$ cat src/rtl/gpio_key_debounce.sv
// gpio_key_debounce: debounces N_KEYS raw key pins and publishes a single-entry key-event register.
//
// Ports:
//    clk          system clock
//    rst          synchronous reset, active-high
//    key_in       raw asynchronous key pins (pressed=1, or pressed=0 with KEY_ACTIVE_LOW_EN)
//    key_ack      consumer acknowledge of key_code, honoured only while key_valid=1
//    key_state    debounced level per key (pressed=1)
//    key_press    1-cycle strobe per key on debounced 0->1
//    key_release  1-cycle strobe per key on debounced 1->0
//    key_valid    key_code holds an unacknowledged press event
//    key_code     lowest index of the captured press
//    key_overrun  1-cycle strobe when a press is dropped because the register is full
//
// Build option: define KEY_ACTIVE_LOW_EN for pins that read 0 while pressed.
module gpio_key_debounce #(
   parameter int N_KEYS       = 8,
   parameter int TICK_DIV     = 100000,
   parameter int STABLE_TICKS = 20,
   localparam int CODE_W      = $clog2(N_KEYS)
) (
   input  logic              clk,
   input  logic              rst,
   input  logic [N_KEYS-1:0] key_in,
   input  logic              key_ack,
   output logic [N_KEYS-1:0] key_state,
   output logic [N_KEYS-1:0] key_press,
   output logic [N_KEYS-1:0] key_release,
   output logic              key_valid,
   output logic [CODE_W-1:0] key_code,
   output logic              key_overrun
);
   localparam int TW = (TICK_DIV > 1) ? $clog2(TICK_DIV) : 1;
   // The synchroniser sits on the pin itself and resets to the pin's idle level;
   // xor with the same constant maps the pin polarity to pressed=1.
`ifdef KEY_ACTIVE_LOW_EN
   localparam logic [N_KEYS-1:0] PIN_IDLE = '1;
`else
   localparam logic [N_KEYS-1:0] PIN_IDLE = '0;
`endif
   logic [N_KEYS-1:0]      ff1_q, ff2_q, sync_s;
   logic [TW-1:0]          tick_q, tick_d;
   logic                   tick_s;
   logic [N_KEYS-1:0][7:0] cnt_q, cnt_d;
   logic [N_KEYS-1:0]      state_q, state_d, prev_q, press_q, release_q;
   logic                   valid_q, valid_d, ovr_q, ovr_d, p_s;
   logic [CODE_W-1:0]      code_q, code_d, low_s;

   assign sync_s = ff2_q ^ PIN_IDLE;
   assign tick_s = tick_q == TW'(TICK_DIV - 1);
   assign tick_d = tick_s ? '0 : tick_q + 1'b1;
   assign p_s    = |press_q;

   always_comb begin
      state_d = state_q;
      cnt_d   = cnt_q;
      for (int i = 0; i < N_KEYS; i++) begin
         if (tick_s) begin
            if (sync_s[i] == state_q[i]) begin
               cnt_d[i] = '0;
            end else if (cnt_q[i] == 8'(STABLE_TICKS - 1)) begin
               state_d[i] = sync_s[i];
               cnt_d[i]   = '0;
            end else begin
               cnt_d[i] = cnt_q[i] + 8'd1;
            end
         end
      end
   end

   // Scan downwards so the lowest set index wins.
   always_comb begin
      low_s = '0;
      for (int i = N_KEYS - 1; i >= 0; i--)
         if (press_q[i]) low_s = CODE_W'(i);
   end

   always_comb begin
      valid_d = valid_q;
      code_d  = code_q;
      ovr_d   = 1'b0;
      if (p_s && (!valid_q || key_ack)) begin
         valid_d = 1'b1;
         code_d  = low_s;
      end else if (p_s) begin
         ovr_d = 1'b1;
      end else if (valid_q && key_ack) begin
         valid_d = 1'b0;
      end
   end

   always_ff @(posedge clk) begin
      if (rst) begin
         ff1_q     <= PIN_IDLE;
         ff2_q     <= PIN_IDLE;
         tick_q    <= '0;
         cnt_q     <= '0;
         state_q   <= '0;
         prev_q    <= '0;
         press_q   <= '0;
         release_q <= '0;
         valid_q   <= 1'b0;
         code_q    <= '0;
         ovr_q     <= 1'b0;
      end else begin
         ff1_q     <= key_in;
         ff2_q     <= ff1_q;
         tick_q    <= tick_d;
         cnt_q     <= cnt_d;
         state_q   <= state_d;
         prev_q    <= state_q;
         press_q   <= state_q & ~prev_q;
         release_q <= ~state_q & prev_q;
         valid_q   <= valid_d;
         code_q    <= code_d;
         ovr_q     <= ovr_d;
      end
   end

   assign key_state   = state_q;
   assign key_press   = press_q;
   assign key_release = release_q;
   assign key_valid   = valid_q;
   assign key_code    = code_q;
   assign key_overrun = ovr_q;
endmodule

$ cat config.mk
export PLATFORM = ihp-sg13g2
export DESIGN_NAME = gpio_key_debounce
export DESIGN_NICKNAME = d
export VERILOG_FILES = /design/src/rtl/gpio_key_debounce.sv
export SDC_FILE = /design/constraint.sdc
export NUM_CORES = 1
export LEC_CHECK = 0
export BUFFER_PORTS_ARGS = -buffer_cell sg13g2_buf_2
export CAP_MARGIN = 20
export CORE_MARGIN = 24
export CORE_UTILIZATION = 50
export CTS_BUF_LIST = sg13g2_buf_4 sg13g2_buf_8
export CTS_CLUSTER_DIAMETER = 50
export CTS_CLUSTER_SIZE = 7
export DETAILED_ROUTE_END_ITERATION = 12
export GPL_TIMING_DRIVEN = 0
export PLACE_DENSITY = 0.81
export SYNTH_ARGS = -nofsm -noshare
export SYNTH_HDL_FRONTEND = slang
export SYNTH_SLANG_ARGS = --single-unit
$ cat constraint.sdc
create_clock -name clk -period 4 [get_ports clk]
set_input_delay 0.4 -clock clk [delete_from_list [all_inputs] [get_ports clk]]
set_output_delay 0.4 -clock clk [all_outputs]
set_load 0.005 [all_outputs]
==> impl.org, run 1 <==
** Run status
- The run finished, with violations left.
- Violations in the final reports :: fanout limit

** Cells and area
- Fraction of layout cells with a size suffix above 1 :: 11.6%
- Counting the fill cells in the layout gives between 1000 and 1500.
- The final layout contains 936 nets.
- The area growth from synthesis to layout is 22.1%.
- The number of antenna diodes in the final layout is 0.
- Once layout is complete, the utilization of the core stands at 62.4%.

** Floorplanning
- Die boundary width :: 202 µm
- Top-Level Pins :: 40
- The floorplan has 40 rows.
- Die area :: roughly 41000 µm²
- The design received a total of 0 well taps at floorplan.
- DIE HEIGHT :: 202 µm
- The floorplan step defined a core boundary enclosing 23200 µm².
- The initial utilization of the core area, before any placement, comes to 51.1%.

** GRT
- Global routing finished with a remaining overflow of 0.
- The initial antenna violation count is 0.
- Global Route Usage Sum :: 6.83%
- Entering global routing, the biggest net connects 17 pins.
- The via count of the first global-routing pass was 5184.
- The first global-routing pass estimated 33200 µm of wire.

** Detailed routing
- In the routed design, unresolved DRC markers number 0.
- Summed over all layers, the routed wires come to just over 20000 µm.
- Total iterations of the first detailed-routing run :: 4
- In this run the remaining antenna-violating nets after routing total 0.
- In this run, the number of DRC markers left after iteration 0 of detailed routing was between 200 and 250.
- Wire per inst :: 22.0 µm
- Summing over every cut layer, the via total after detailed routing is between 5000 and 6000.
- Dividing the detail-routed via count by the number of cells gives 5.53.

** Critical path
- Cell chain of the critical path :: nand4_1, buf_4, nor4_2, a21oi_2, buf_4, buf_1, buf_4, buf_1, o21ai_1, o21ai_1
- Critical path launch point type :: register
- Category of the worst setup path capture point :: register
- Worst Path Required :: 4.18 ns
- Worst Path Class, Setup :: register to register
- Worst Path Arrival :: around 2.1 ns
- Across all register-to-register paths, the minimum setup slack is 2.05 ns.
- Along the worst path, the maximum fanout reaches 8.
- Among the stages of the critical path, the cell type that occurs most often is buf_4.
- On the critical path, the stage with the largest delay is an instance of nor4_2.
- For this run, the slowest stage of the critical path takes 0.37 ns.

** Timing
- Measured against its own limit, the worst slew margin works out to 83.2%.
- Final Slew Violations :: 0
- Maximum operating frequency :: 514 MHz
- Post-route clock period utilization :: roughly half
- The worst path needs 1.95 ns of the cycle, external delays included.
- Setup violations remaining at the end of the flow were counted as 0.
- Setup repair after global routing left no endpoint under its margin.
- TNS Setup :: 0 ns
- Max-fanout violation count :: 1
- At the pin with the least slew margin, the transition time is ~0.42 ns.
- The hold violation count in the final report was 0.
- Across the routed clock network, the largest skew measured is around 0.0090 ns.

** Placement
- HPWL after DPL :: roughly 15000 µm
- PortBufs :: 38
- At the end of routability-driven placement, the weighted congestion stood at approximately 0.51.

** Synth
- In the synthesized netlist, the number of instances is 686.
- By instance count, the leading cell after synthesis is dfrbpq_1.
- By area the synthesized netlist is led by dfrbpq_1, o21ai_1, nor2_1, a21oi_1, nor2b_1.
- Dominant cell type by area after synthesis :: dfrbpq_1
- Avg Inst Size Synth :: 17.3 µm²
- Synthesis Warnings :: 1
- The most used flip-flop cell after synthesis is dfrbpq_1.
- The synthesized design devotes to its leading area cell type between 50% and 60% of total area.
- Of the synthesized area, sequential elements account for 55.3%.
- Flip-flop and latch count after synthesis :: 134
- The synthesized netlist contains 30 unique library cells.
- Counting instances in the post-synthesis netlist gives the leading cell types as dfrbpq_1, o21ai_1, nor2_1.
- Area of the mapped netlist :: 11900 µm²

** Clock network
- The later pin in the worst-skew pair is clocked with a latency of 0.31 ns.
- Quantity of hold-fixing buffers added after cts :: 0
- Root cell of the clock tree :: buf_8
- Max H-tree Level :: 5
- Cts repair resizes :: 0
- Clock buffer depth :: 3
- Post-CTS setup repair buffer count :: 0
- Clock tree from TritonCTS :: done
- The clock drives approximately 130 sinks.
- Clock-pin slew was measured on the worst setup and hold paths at around 0.020 ns.
- Clock tree synthesis inserted a total of 49 buffers.

** Worst hold path
- The worst hold path belongs to the class register to register.

** Pwr
- VDD sags by at most 1.81 mV.
- Power density relative to cell area :: 222 nW/µm²
- The analysis attributes to cell leakage a power of 628 nW.

** Flow run
- Count of max-cap constraint violations :: 0
-- routing by layer --
| layer | wire [µm] | track usage (%) | vias to the layer above |
|---|---|---|---|
| Metal4 | 595 | 0.181 | 2 |
| Metal3 | 8760 | 10.5 | 94 |
| Metal2 | 11100 | 17.4 | 2234 |
| Metal1 | - | - | 2803 |
| Metal5 | 5 | 0 | - |
-- cells by family after synthesis --
logic type / after synthesis / share of synthesized area (%)
AOI/OAI and AO/OA: 149 / 11.6
xor gates and xnor gates: 25 / 3.06
muxes: 7 / 1.07
and+or+nand+nor: 304 / 24.6
DFF: 134 / 55.3
other: 1 / 0.0612
buffers and inverters: 66 / 4.33
-- cell type report --
cell class	instances	area, µm²	area share, %
Clock inverter	6	32.7	0.225
Timing Repair Buffer	55	468	3.23
Tie cell	134	973	6.71
Sequential cell	134	6560	45.3
Clock buffer	49	1160	7.98
Buffer	49	421	2.91
Multi-Input combinational cell	485	4780	33.0
Inverter	17	92.5	0.639
-- sequential cells by signal, summed over array words and instances (netlist names) --
signal and cells:
cnt_q 64, ff1_q 8, ff2_q 8, key_code 3, key_overrun 1, key_press 8, key_release 8, key_state 8
key_valid 1, prev_q 8, tick_q 17
-- final timing paths --
kind,startpoint,depth (start not counted),end
max reg2reg,tick_q[2],10,cnt_q[19]
max,tick_q[2],10,cnt_q[19]
min reg2reg,prev_q[7],1,key_press[7]
min,prev_q[7],1,key_press[7]
-- critical path, delay by kind of cell (launching register included) --
family / cells / cell delay, ns
AO/OA/AOI/OAI: 3 / 0.39
buffers and inverters: 5 / 0.74
flip-flops: 1 / 0.20
AND/OR/NAND/NOR: 2 / 0.49
-- placed cells by master, fill, tap and decap left out, drive strengths merged --
cell    instances
buf           153
dfrbpq        134
tiehi         134
o21ai         106
nor2           50
a21oi          39
nor2b          35
nand2b         34
nand2          34
or2            25
inv            23
nor3           22
nand3b         19
or3            18
and3           17
xnor2          16
nor4           13
and4           10
nand3          10
and2            9
xor2            9
mux2            7
nand4           6
a21o            4
or4             2
-- through the flow --
step	setup WS [ns]	instance area [µm²]	hold slack, ns	std cells	total power [mW]
after global placement	2.36	13200	0.234	857	1.89
final	2.05	14500	0.241	929	3.22
after detailed placement	2.06	13300	0.236	874	1.90
after CTS	2.04	14500	0.231	929	3.23
after global routing	1.87	14500	0.211	929	3.31
after floorplan	2.72	12800	0.228	819	1.88
-- where the power goes --
part | switching (mW) | internal (mW)
combinational | 0.0416 | 0.0169
sequential | 0.00335 | 1.83
clock | 0.432 | 0.898
total | 0.477 | 2.74
Power figures use the tool's default switching activity.
==> run 2, diff against run 1 <==
--- a/config.mk
+++ b/config.mk
@@ -5,6 +5,7 @@
 export SDC_FILE = /design/constraint.sdc
 export NUM_CORES = 1
 export LEC_CHECK = 0
+export ABC_AREA = 1
 export BUFFER_PORTS_ARGS = -buffer_cell sg13g2_buf_2
 export CAP_MARGIN = 20
 export CORE_MARGIN = 24
==> constraint.sdc (replaced) <==
create_clock -name clk -period 2 [get_ports clk]
set_input_delay 0.2 -clock clk [delete_from_list [all_inputs] [get_ports clk]]
set_output_delay 0.2 -clock clk [all_outputs]
set_load 0.005 [all_outputs]
==> run 2 against run 1 <==
First-iteration DRC count is 14% higher; synthesized cell count is 1.6% higher; sequential share of layout area is 1.9 points higher; critical endpoint is now key_state[0]; core utilization is 2.4 points higher; clock skew is 0.0029 ns lower; area after synthesis is 5.6% lower; global-route usage is 0.61 points higher; highest routed layer unchanged; cell area is 4.1% lower; die area is 4.3% lower; the flow still finishes with violations (fanout limit).
==> impl.org, run 2 <==
** Floorplanning
- The initial standard-cell utilization of the core came to 52.2% (+1.2 points).
- Top-Level Pins :: 40 (unchanged)
- Well tap count :: 0 (unchanged)
- Die boundary width :: 198 µm (-2.2%)
- The area of the core is 21400 µm² (-7.7%).
- The full die area is 39100 µm² (-4.3%).
- Rows :: 38 (-5.0%)
- DIE HEIGHT :: 198 µm (-2.2%)

** Cells and area
- Antenna diode count :: 0 (unchanged)
- Largest registers ranked by flip-flop count :: cnt_q: 64 flops, tick_q: 17 flops
- The number of fill cells in the layout came to 1064 (-8.7%).
- The area growth from synthesis to layout is 24.0%.
- The area taken by multi-input logic gates came to 3890 µm² (-19%).
- The non-filler instance count after layout came to 947 (+1.9%).
- Ranked by flip-flop count, first place goes to cnt_q.
- Fraction of layout cells with a size suffix above 1 :: 11.1% (-0.54 points)
- The number of nets in the final layout came to 954 (+1.9%).
- The footprint of the flip-flops and latches is 6560 µm² (unchanged).
- Max FFs per register :: 64 (unchanged)
- In the layout the commonest cells are dfrbpq_1, tiehi, inv_1.

** GRT
- The overall global routing resource usage is 7.43% (+0.61 points).
- Remaining global-route overflow :: 0 (unchanged)
- Wire length of the first global-routing pass :: 33300 µm (+0.15%)
- The initial antenna violation count is 0 (unchanged).
- The via count of the first global-routing pass is 5044 (-2.7%).
- Pin count of the biggest net entering global routing :: 17 (unchanged)

** Timing
- The worst hold slack came to 0.0557 ns (-0.186 ns).
- The final-report setup violation count is 0 (unchanged).
- Slew at the pin closest to its max-slew limit :: 0.312 ns (-0.110 ns)
- Post-route clock period utilization :: 89.7% (+41 points)
- The worst-case setup margin in the final layout is 0.205 ns (-1.85 ns).
- The max-fanout violation count came to 1 (unchanged).
- Number of hold-slack violations in the final timing report :: 0 (unchanged)
- Final Slew Violations :: 0 (unchanged)
- Setup repair after global routing left no endpoint under its margin.
- Setup clock skew after layout :: 0.00611 ns (-0.00289 ns)
- Maximum operating frequency :: 557 MHz (+8.5%)
- Final min period :: 1.79 ns (-0.152 ns)
- The worst max-slew margin expressed relative to the limit was 87.6% (+4.4 points).

** Clock network
- The TritonCTS buffer count was 49 (unchanged).
- The maximum number of buffers from clock root to sink is 3 (unchanged).
- The number of levels the H-tree was split into came to 5 (unchanged).
- Root cell of the clock tree :: buf_8
- Sinks on Clock Net :: 134 (unchanged)
- TritonCTS built the clock tree.
- The post-cts hold buffer count is 0 (unchanged).
- The clock network latency to the later pin of the worst-skew pair came to 0.30 ns (about the same).
- Clock slew at reported path FFs :: 0.02 ns (about the same)

** Pwr
- The sequential cell fraction of total power is 56.7% (about the same).
- The leakage power total came to 544 nW (-13%).
- The power density of the placed cells was 464 nW/µm² (+110%).
- The power consumption is 6.45 mW (+100%).
- Combinational Power Share :: 2.0% (+0.2 points)
- The part of the power in the clock network is 41.3% (about the same).
- Net switching power :: 0.966 mW (+100%)
- The internal power is 5.48 mW (+100%).
- Sw frac :: 15.0% (+0.15 points)
- Maximum VDD drop :: 10.1 mV (+460%)

** Synth
- The per-instance average area after synthesis was 16.1 µm² (-7.1%).
- Biggest area contributors in the synthesized netlist :: dfrbpq_1, nor2_1, a21oi_1, inv_1, nand2_1
- Register area share after synthesis :: 58.6% (+3.3 points)
- Yosys cell types :: 27 (-10%)
- Of all cell types, the one taking the most synthesized area is dfrbpq_1.
- Post-Syn Instances :: 697 (+1.6%)
- The commonest cells after synthesis are dfrbpq_1, inv_1, nor2_1.
- The register bit total from synthesis came to 134 (unchanged).
- Most instantiated flip-flop cell in the synthesis netlist :: dfrbpq_1
- Area of the mapped netlist :: 11200 µm² (-5.6%)
- Among all cell types in the netlist, the one instantiated most often is dfrbpq_1.
- The warning count from the yosys run came to 1 (unchanged).
- Area fraction of the dominant cell type after synthesis :: 58.6% (+3.3 points)

** Critical path
- Largest fanout of any net on the critical path :: 8 (unchanged)
- Worst Path Arrival :: 1.96 ns (-0.16 ns)
- STA classifies the critical path startpoint as a register.
- Worst Path Class, Setup :: register to register
- Worst Path Required :: 2.17 ns (-2.01 ns)
- The endpoint identified for the worst register-to-register timing path is key_state[0].
- Crit Reg-Reg Startpoint :: tick_q[0]
- Category of the worst setup path capture point :: register
- R2R Setup Slk :: 0.21 ns (-1.85 ns)
- Cell count of the worst reg-to-reg path :: 13 (+3)

** Worst hold path
- Hold Path Cell Cnt :: 2 (+1)
- The startpoint identified for the worst hold timing path is key_in[3].
- In this run the worst hold path is classified as input port to register.
- The path with the worst hold slack has its endpoint at ff1_q[3].

** Detailed routing
- WL Metal2 :: 11200 µm (+1.4%)
- The total number of vias is 5132 (-0.019%).
- The routed length per placed instance came to 22.4 µm (+2.1%).
- The routed length on Metal4 came to 1020 µm (+71%).
- The number of remaining DRC errors was 0 (unchanged).
- Metal3 wire len :: 8960 µm (+2.3%)
- Vias/cell :: 5.42 (-1.9%)
- Antenna-violating nets left :: 0 (unchanged)
- Total wirelength of the detailed-routed design :: 21300 µm (+4.1%)
- First-iteration detailed-routing DRC count :: 269 (+14%)
- The number of optimization iterations in the first detailed-route pass was 4 (unchanged).

** Placement
- The routability congestion estimate came to 0.494 (-3.7%).
- The count of input and output buffers came to 38 (unchanged).
- Placed Cells :: 890 (+1.8%)
- Setup slack at placement :: -0.0243 ns (-2.08 ns)
- The detailed-placement wirelength estimate was 16000 µm (+8.4%).

** Run status
- The checks that failed: fanout limit.
- The flow ran to the end, but the final reports show violations.

** Flow run
- Count of max-cap constraint violations :: 0 (unchanged)
run 2: cell count changes after synthesis, sizes merged, moves of 18 or more:
cell,previous run,this run
inv,17,104
nand2b,34,13
nand2,34,63
nor3,22,43
or2,25,0
a21oi,39,66
nor2,50,100
buf,49,23
o21ai,106,28
nand3b,19,1
or3,18,0
run 2: worst max-delay path by stage:
stage          startpoint            to  slack, ns
4_1_cts         tick_q[4]     cnt_q[42]      0.003
5_1_grt         tick_q[0]  key_state[0]       0.01
6_report        tick_q[0]  key_state[0]       0.21
2_1_floorplan   tick_q[0]    tick_q[16]       0.63
3_3_place_gp    tick_q[0]  key_state[0]       0.31
3_5_place_dp    tick_q[4]     cnt_q[11]      -0.02
run 2: area by class of cell:
cell class | instances | share of cell area, %
buffer | 23 | 1.24
clock buffer | 49 | 8.32
sequential | 134 | 47.3
multi-input combinational | 435 | 28.0
inverter | 104 | 4.09
clock inverter | 6 | 0.235
timing repair buffer | 62 | 3.83
tie | 134 | 7.00
run 2: cell families after synthesis:
family                 share of synthesized area (%)
buffers and inverters                           6.58
XOR/XNOR                                        1.43
flip-flops                                      58.6
AND/OR/NAND/NOR                                 23.8
other                                         0.0648
AO/OA/AOI/OAI                                   9.49
run 2: power groups by stage:
stage               clock network, mW  registers, mW  logic (mW)
floorplan                           0           3.68      0.0785
global placement                    0           3.68       0.108
detailed placement                  0           3.68       0.121
CTS                              2.68           3.66       0.123
global route                     2.82           3.66       0.146
finish                           2.66           3.66       0.127
run 2: through the flow:
stage               cell area [µm²]  setup TNS (ns)  util, %
global route                  13900               0     64.8
floorplan                     12200               0        -
finish                        13900               0     64.8
detailed placement            12700         -0.0742     59.1
CTS                           13900               0     64.6
global placement              12500               0     58.3
run 2: critical path, stage by stage (launching register included):
cell and delay [ns]:
dfrbpq_1 0.20, nand2_2 0.07, nor3_2 0.15, inv_1 0.07, nor4_1 0.11, nand2_1 0.12, buf_1 0.15, buf_2 0.16
inv_1 0.05, buf_1 0.13, buf_2 0.16, nand2_1 0.11, o21ai_1 0.12, a21oi_1 0.05
run 2: routing by layer:
layer / vias up / share of wire, % / GRT usage, %
Metal5: - / 0.30 / 0
Metal4: 8 / 4.8 / 0.147
Metal3: 150 / 42 / 11.9
Metal2: 2221 / 53 / 18.4
Metal1: 2753 / - / -
run 2: what timing repair did:
action	CTS	global route
pin swaps	0	1
endpoints found under the setup margin	8	38
resized for setup	1	8
setup buffers	0	2
==> run 3, diff against run 2 <==
--- a/config.mk
+++ b/config.mk
@@ -10,12 +10,13 @@
 export CAP_MARGIN = 20
 export CORE_MARGIN = 24
 export CORE_UTILIZATION = 50
-export CTS_BUF_LIST = sg13g2_buf_4 sg13g2_buf_8
+export CTS_BUF_LIST = sg13g2_buf_4 sg13g2_buf_8 sg13g2_buf_16
 export CTS_CLUSTER_DIAMETER = 50
 export CTS_CLUSTER_SIZE = 7
 export DETAILED_ROUTE_END_ITERATION = 12
 export GPL_TIMING_DRIVEN = 0
 export PLACE_DENSITY = 0.81
+export SLEW_MARGIN = 10
 export SYNTH_ARGS = -nofsm -noshare
 export SYNTH_HDL_FRONTEND = slang
 export SYNTH_SLANG_ARGS = --single-unit
==> run 3 against run 2 <==
Highest routed layer unchanged; combinational power rose by 11%; maximum frequency fell by 1.9%; the flow still finishes with violations (fanout limit); cell area rose by 3.5%; sequential power barely moved; largest power group unchanged; largest cell class unchanged; register-to-register slack got worse by 0.03 ns; non-clock buffer count rose by 8.
==> impl.org, run 3 (synthesis results as in run 2) <==
** Critical path
- R2R Setup Slk :: 0.17 ns (-0.03 ns)
- The worst path required time is 2.25 ns (+0.08 ns).
- Critical path launch point type :: register
- Cell count of the worst reg-to-reg path :: 13 (unchanged)
- Category of the worst setup path capture point :: register
- Critical Path Stages :: 13 (unchanged)
- Traced cell by cell, the critical path runs through nand2_2, nor3_2, buf_1, nand3_1, buf_1, inv_2, nor2_1, buf_2, buf_2, inv_1, buf_1, buf_2, a22oi_1.
- Worst Path Class, Setup :: register to register
- On the critical path, the stage with the largest delay is an instance of dfrbpq_1.
- Worst Path Arrival :: 2.07 ns (+0.11 ns)
- Largest fanout of any net on the critical path :: 8 (unchanged)
- The cell family contributing the most delay on the critical path is buffers and inverters.
- Maximum single-stage delay on the critical path :: 0.20 ns (about the same)
- Buffers plus inverters on the worst setup path :: 8 (+2)

** Pwr
- The power consumption was 7.15 mW (+11%).
- Internal power contribution :: 6.07 mW (+11%)
- Maximum VDD drop :: 7.76 mV (-23%)
- Net switching power :: 1.08 mW (+12%)
- The sequential cell fraction of total power is 51.2% (-5.5 points).
- Sw frac :: 15.1% (+0.11 points)
- The part of the power in the clock network is 46.9% (+5.6 points).
- Leakage power summed over all cells :: 533 nW (-2.0%)
- Power density relative to cell area :: 497 nW/µm² (+7.1%)
- The share of power burned in combinational logic was 2.0% (about the same).

** Detailed routing
- The routed length per placed instance was 23.3 µm (+3.7%).
- Antenna-violating nets left :: 0 (unchanged)
- First-iteration detailed-routing DRC count :: 376 (+40%)
- The number of remaining DRC errors came to 0 (unchanged).
- Total iterations of the first detailed-routing run :: 5 (+1)
- The mean number of vias per cell came to 5.54 (+2.2%).
- DR vias :: 5288 (+3.0%)
- Total wirelength of the detailed-routed design :: 22200 µm (+4.6%)

** Timing
- The upper clock frequency limit came to 547 MHz (-1.9%).
- The maximum clock skew at final layout was 0.0201 ns (+0.0140 ns).
- Number of hold-slack violations in the final timing report :: 0 (unchanged)
- Unrepaired setup endpoints after global routing :: false
- The portion of the clock cycle consumed by the worst path in the final layout was 91.5% (+1.7 points).
- The max-slew violation count is 0 (unchanged).
- Final WS setup :: 0.171 ns (-0.0348 ns)
- The max-fanout violation count is 1 (unchanged).
- The slew at the pin closest to its max-slew limit came to 0.369 ns (+0.0573 ns).
- The shortest clock period the worst path allows after layout came to 1.83 ns (+0.0348 ns).
- The final-report setup violation count came to 0 (unchanged).
- Worst slew margin relative to its limit :: 85.3% (-2.3 points)
- Hold slack final :: 0.133 ns (+0.0775 ns)

** Cells and area
- Register with the highest flop count :: cnt_q
- The antenna diode instance count was 0 (unchanged).
- Max FFs per register :: 64 (unchanged)
- Most frequent cells in the layout :: dfrbpq_1, tiehi, inv_1
- The share of post-route cells with drive strength above 1 came to 11.1% (+0.012 points).
- The utilization after layout is 67.0% (+2.3 points).
- The non-filler instance count after layout is 955 (+0.84%).
- Largest registers ranked by flip-flop count :: cnt_q: 64 flops, tick_q: 17 flops
- P&R area growth vs syn :: 28.3%
- The number of nets in the final layout is 962 (+0.84%).

** Worst hold path
- Hold Path Cell Cnt :: 3 (+1)
- The min-delay analysis places its worst path in the category input port to register.

** Clock network
- The clock network latency to the later pin of the worst-skew pair came to 0.37 ns (+0.07 ns).
- Clock tree from TritonCTS :: done
- The root buffer cell chosen for the clock tree is buf_8.
- The maximum number of buffers from clock root to sink came to 3 (unchanged).
- The number of levels the H-tree was split into came to 5 (unchanged).
- Sinks on Clock Net :: 134 (unchanged)
- The TritonCTS buffer count is 49 (unchanged).
- The register clock-pin slew on the reported worst setup and hold paths is 0.03 ns (about the same).

** Floorplanning
- Die area :: 39100 µm² (unchanged)
- The die width is 198 µm (unchanged).
- The y dimension of the die is 198 µm (unchanged).
- Initial Util :: 52.2% (unchanged)
- The area of the core is 21400 µm² (unchanged).
- The row count is 38 (unchanged).
- Top-Level Pins :: 40 (unchanged)
- The count of inserted tapcells is 0 (unchanged).

** Run status
- Violations in the final reports :: fanout limit
- Result of the run :: finished with violations

** GRT
- Wire length of the first global-routing pass :: 34400 µm (+3.3%)
- Remaining global-route overflow :: 0 (unchanged)
- The maximum number of pins on one net before global-route repair came to 17 (unchanged).
- Initial antenna violation count :: 0 (unchanged)
- The overall global routing resource usage was 7.74% (+0.31 points).
- The via count of the first global-routing pass was 5124 (+1.6%).

** Placement
- PortBufs :: 38 (unchanged)
- Last weighted congestion value of the routability-driven placer :: 0.494 (unchanged)
- Placed Cells :: 890 (unchanged)
- HPWL after DPL :: 16000 µm (unchanged)
- The minimum setup slack after placement was -0.0243 ns (unchanged).

** Flow run
- Count of max-cap constraint violations :: 0 (unchanged)
[run 3: power groups by stage]
stage	clock, mW	combinational (mW)	sequential [mW]
floorplan	0	0.0785	3.68
global placement	0	0.108	3.68
detailed placement	0	0.121	3.68
CTS	3.37	0.133	3.66
global route	3.51	0.157	3.66
finish	3.35	0.141	3.66
[run 3: final cells by class]
type	count	area, µm²
tie	134	973
sequential	134	6560
clock inverter	6	32.7
fill	1001	7070
multi-input combinational	435	3890
buffer	22	165
clock buffer	49	1500
inverter	104	570
timing repair buffer	71	675
[run 3: what timing repair did]
action	4_1_cts	5_1_grt
gates resized for setup	0	11
setup buffers	0	3
hold endpoints to repair	8	0
hold buffers	8	0
setup endpoints to repair	0	38
[run 3: path summary, 6_finish.rpt]
check / start / to
max: tick_q[0] / cnt_q[11]
min: key_ack / key_valid
max reg2reg: tick_q[0] / cnt_q[11]
min reg2reg: prev_q[7] / key_press[7]
[run 3: worst register-to-register path: cells and delay by family, from the launching register on]
kind / cells / stage delay, ns
and+or+nand+nor: 4 / 0.35
AOI/OAI and AO/OA: 1 / 0.07
DFF: 1 / 0.20
buffers and inverters: 8 / 1.08
[run 3: layer usage]
metal,global-route usage [%],vias to the layer above,share of wire [%],wire [µm]
Metal1,-,2772,-,-
Metal2,19.7,2328,55,12100
Metal3,11.9,185,41,9040
Metal4,0.283,3,4.6,1020
Metal5,0,-,0.22,50
[run 3: per-stage QoR]
step / setup TNS, ns / cell area, µm²
6_report: 0 / 14400
5_1_grt: 0 / 14400
4_1_cts: 0 / 14300
3_5_place_dp: -0.0742 / 12700
3_3_place_gp: 0 / 12500
2_1_floorplan: 0 / 12200
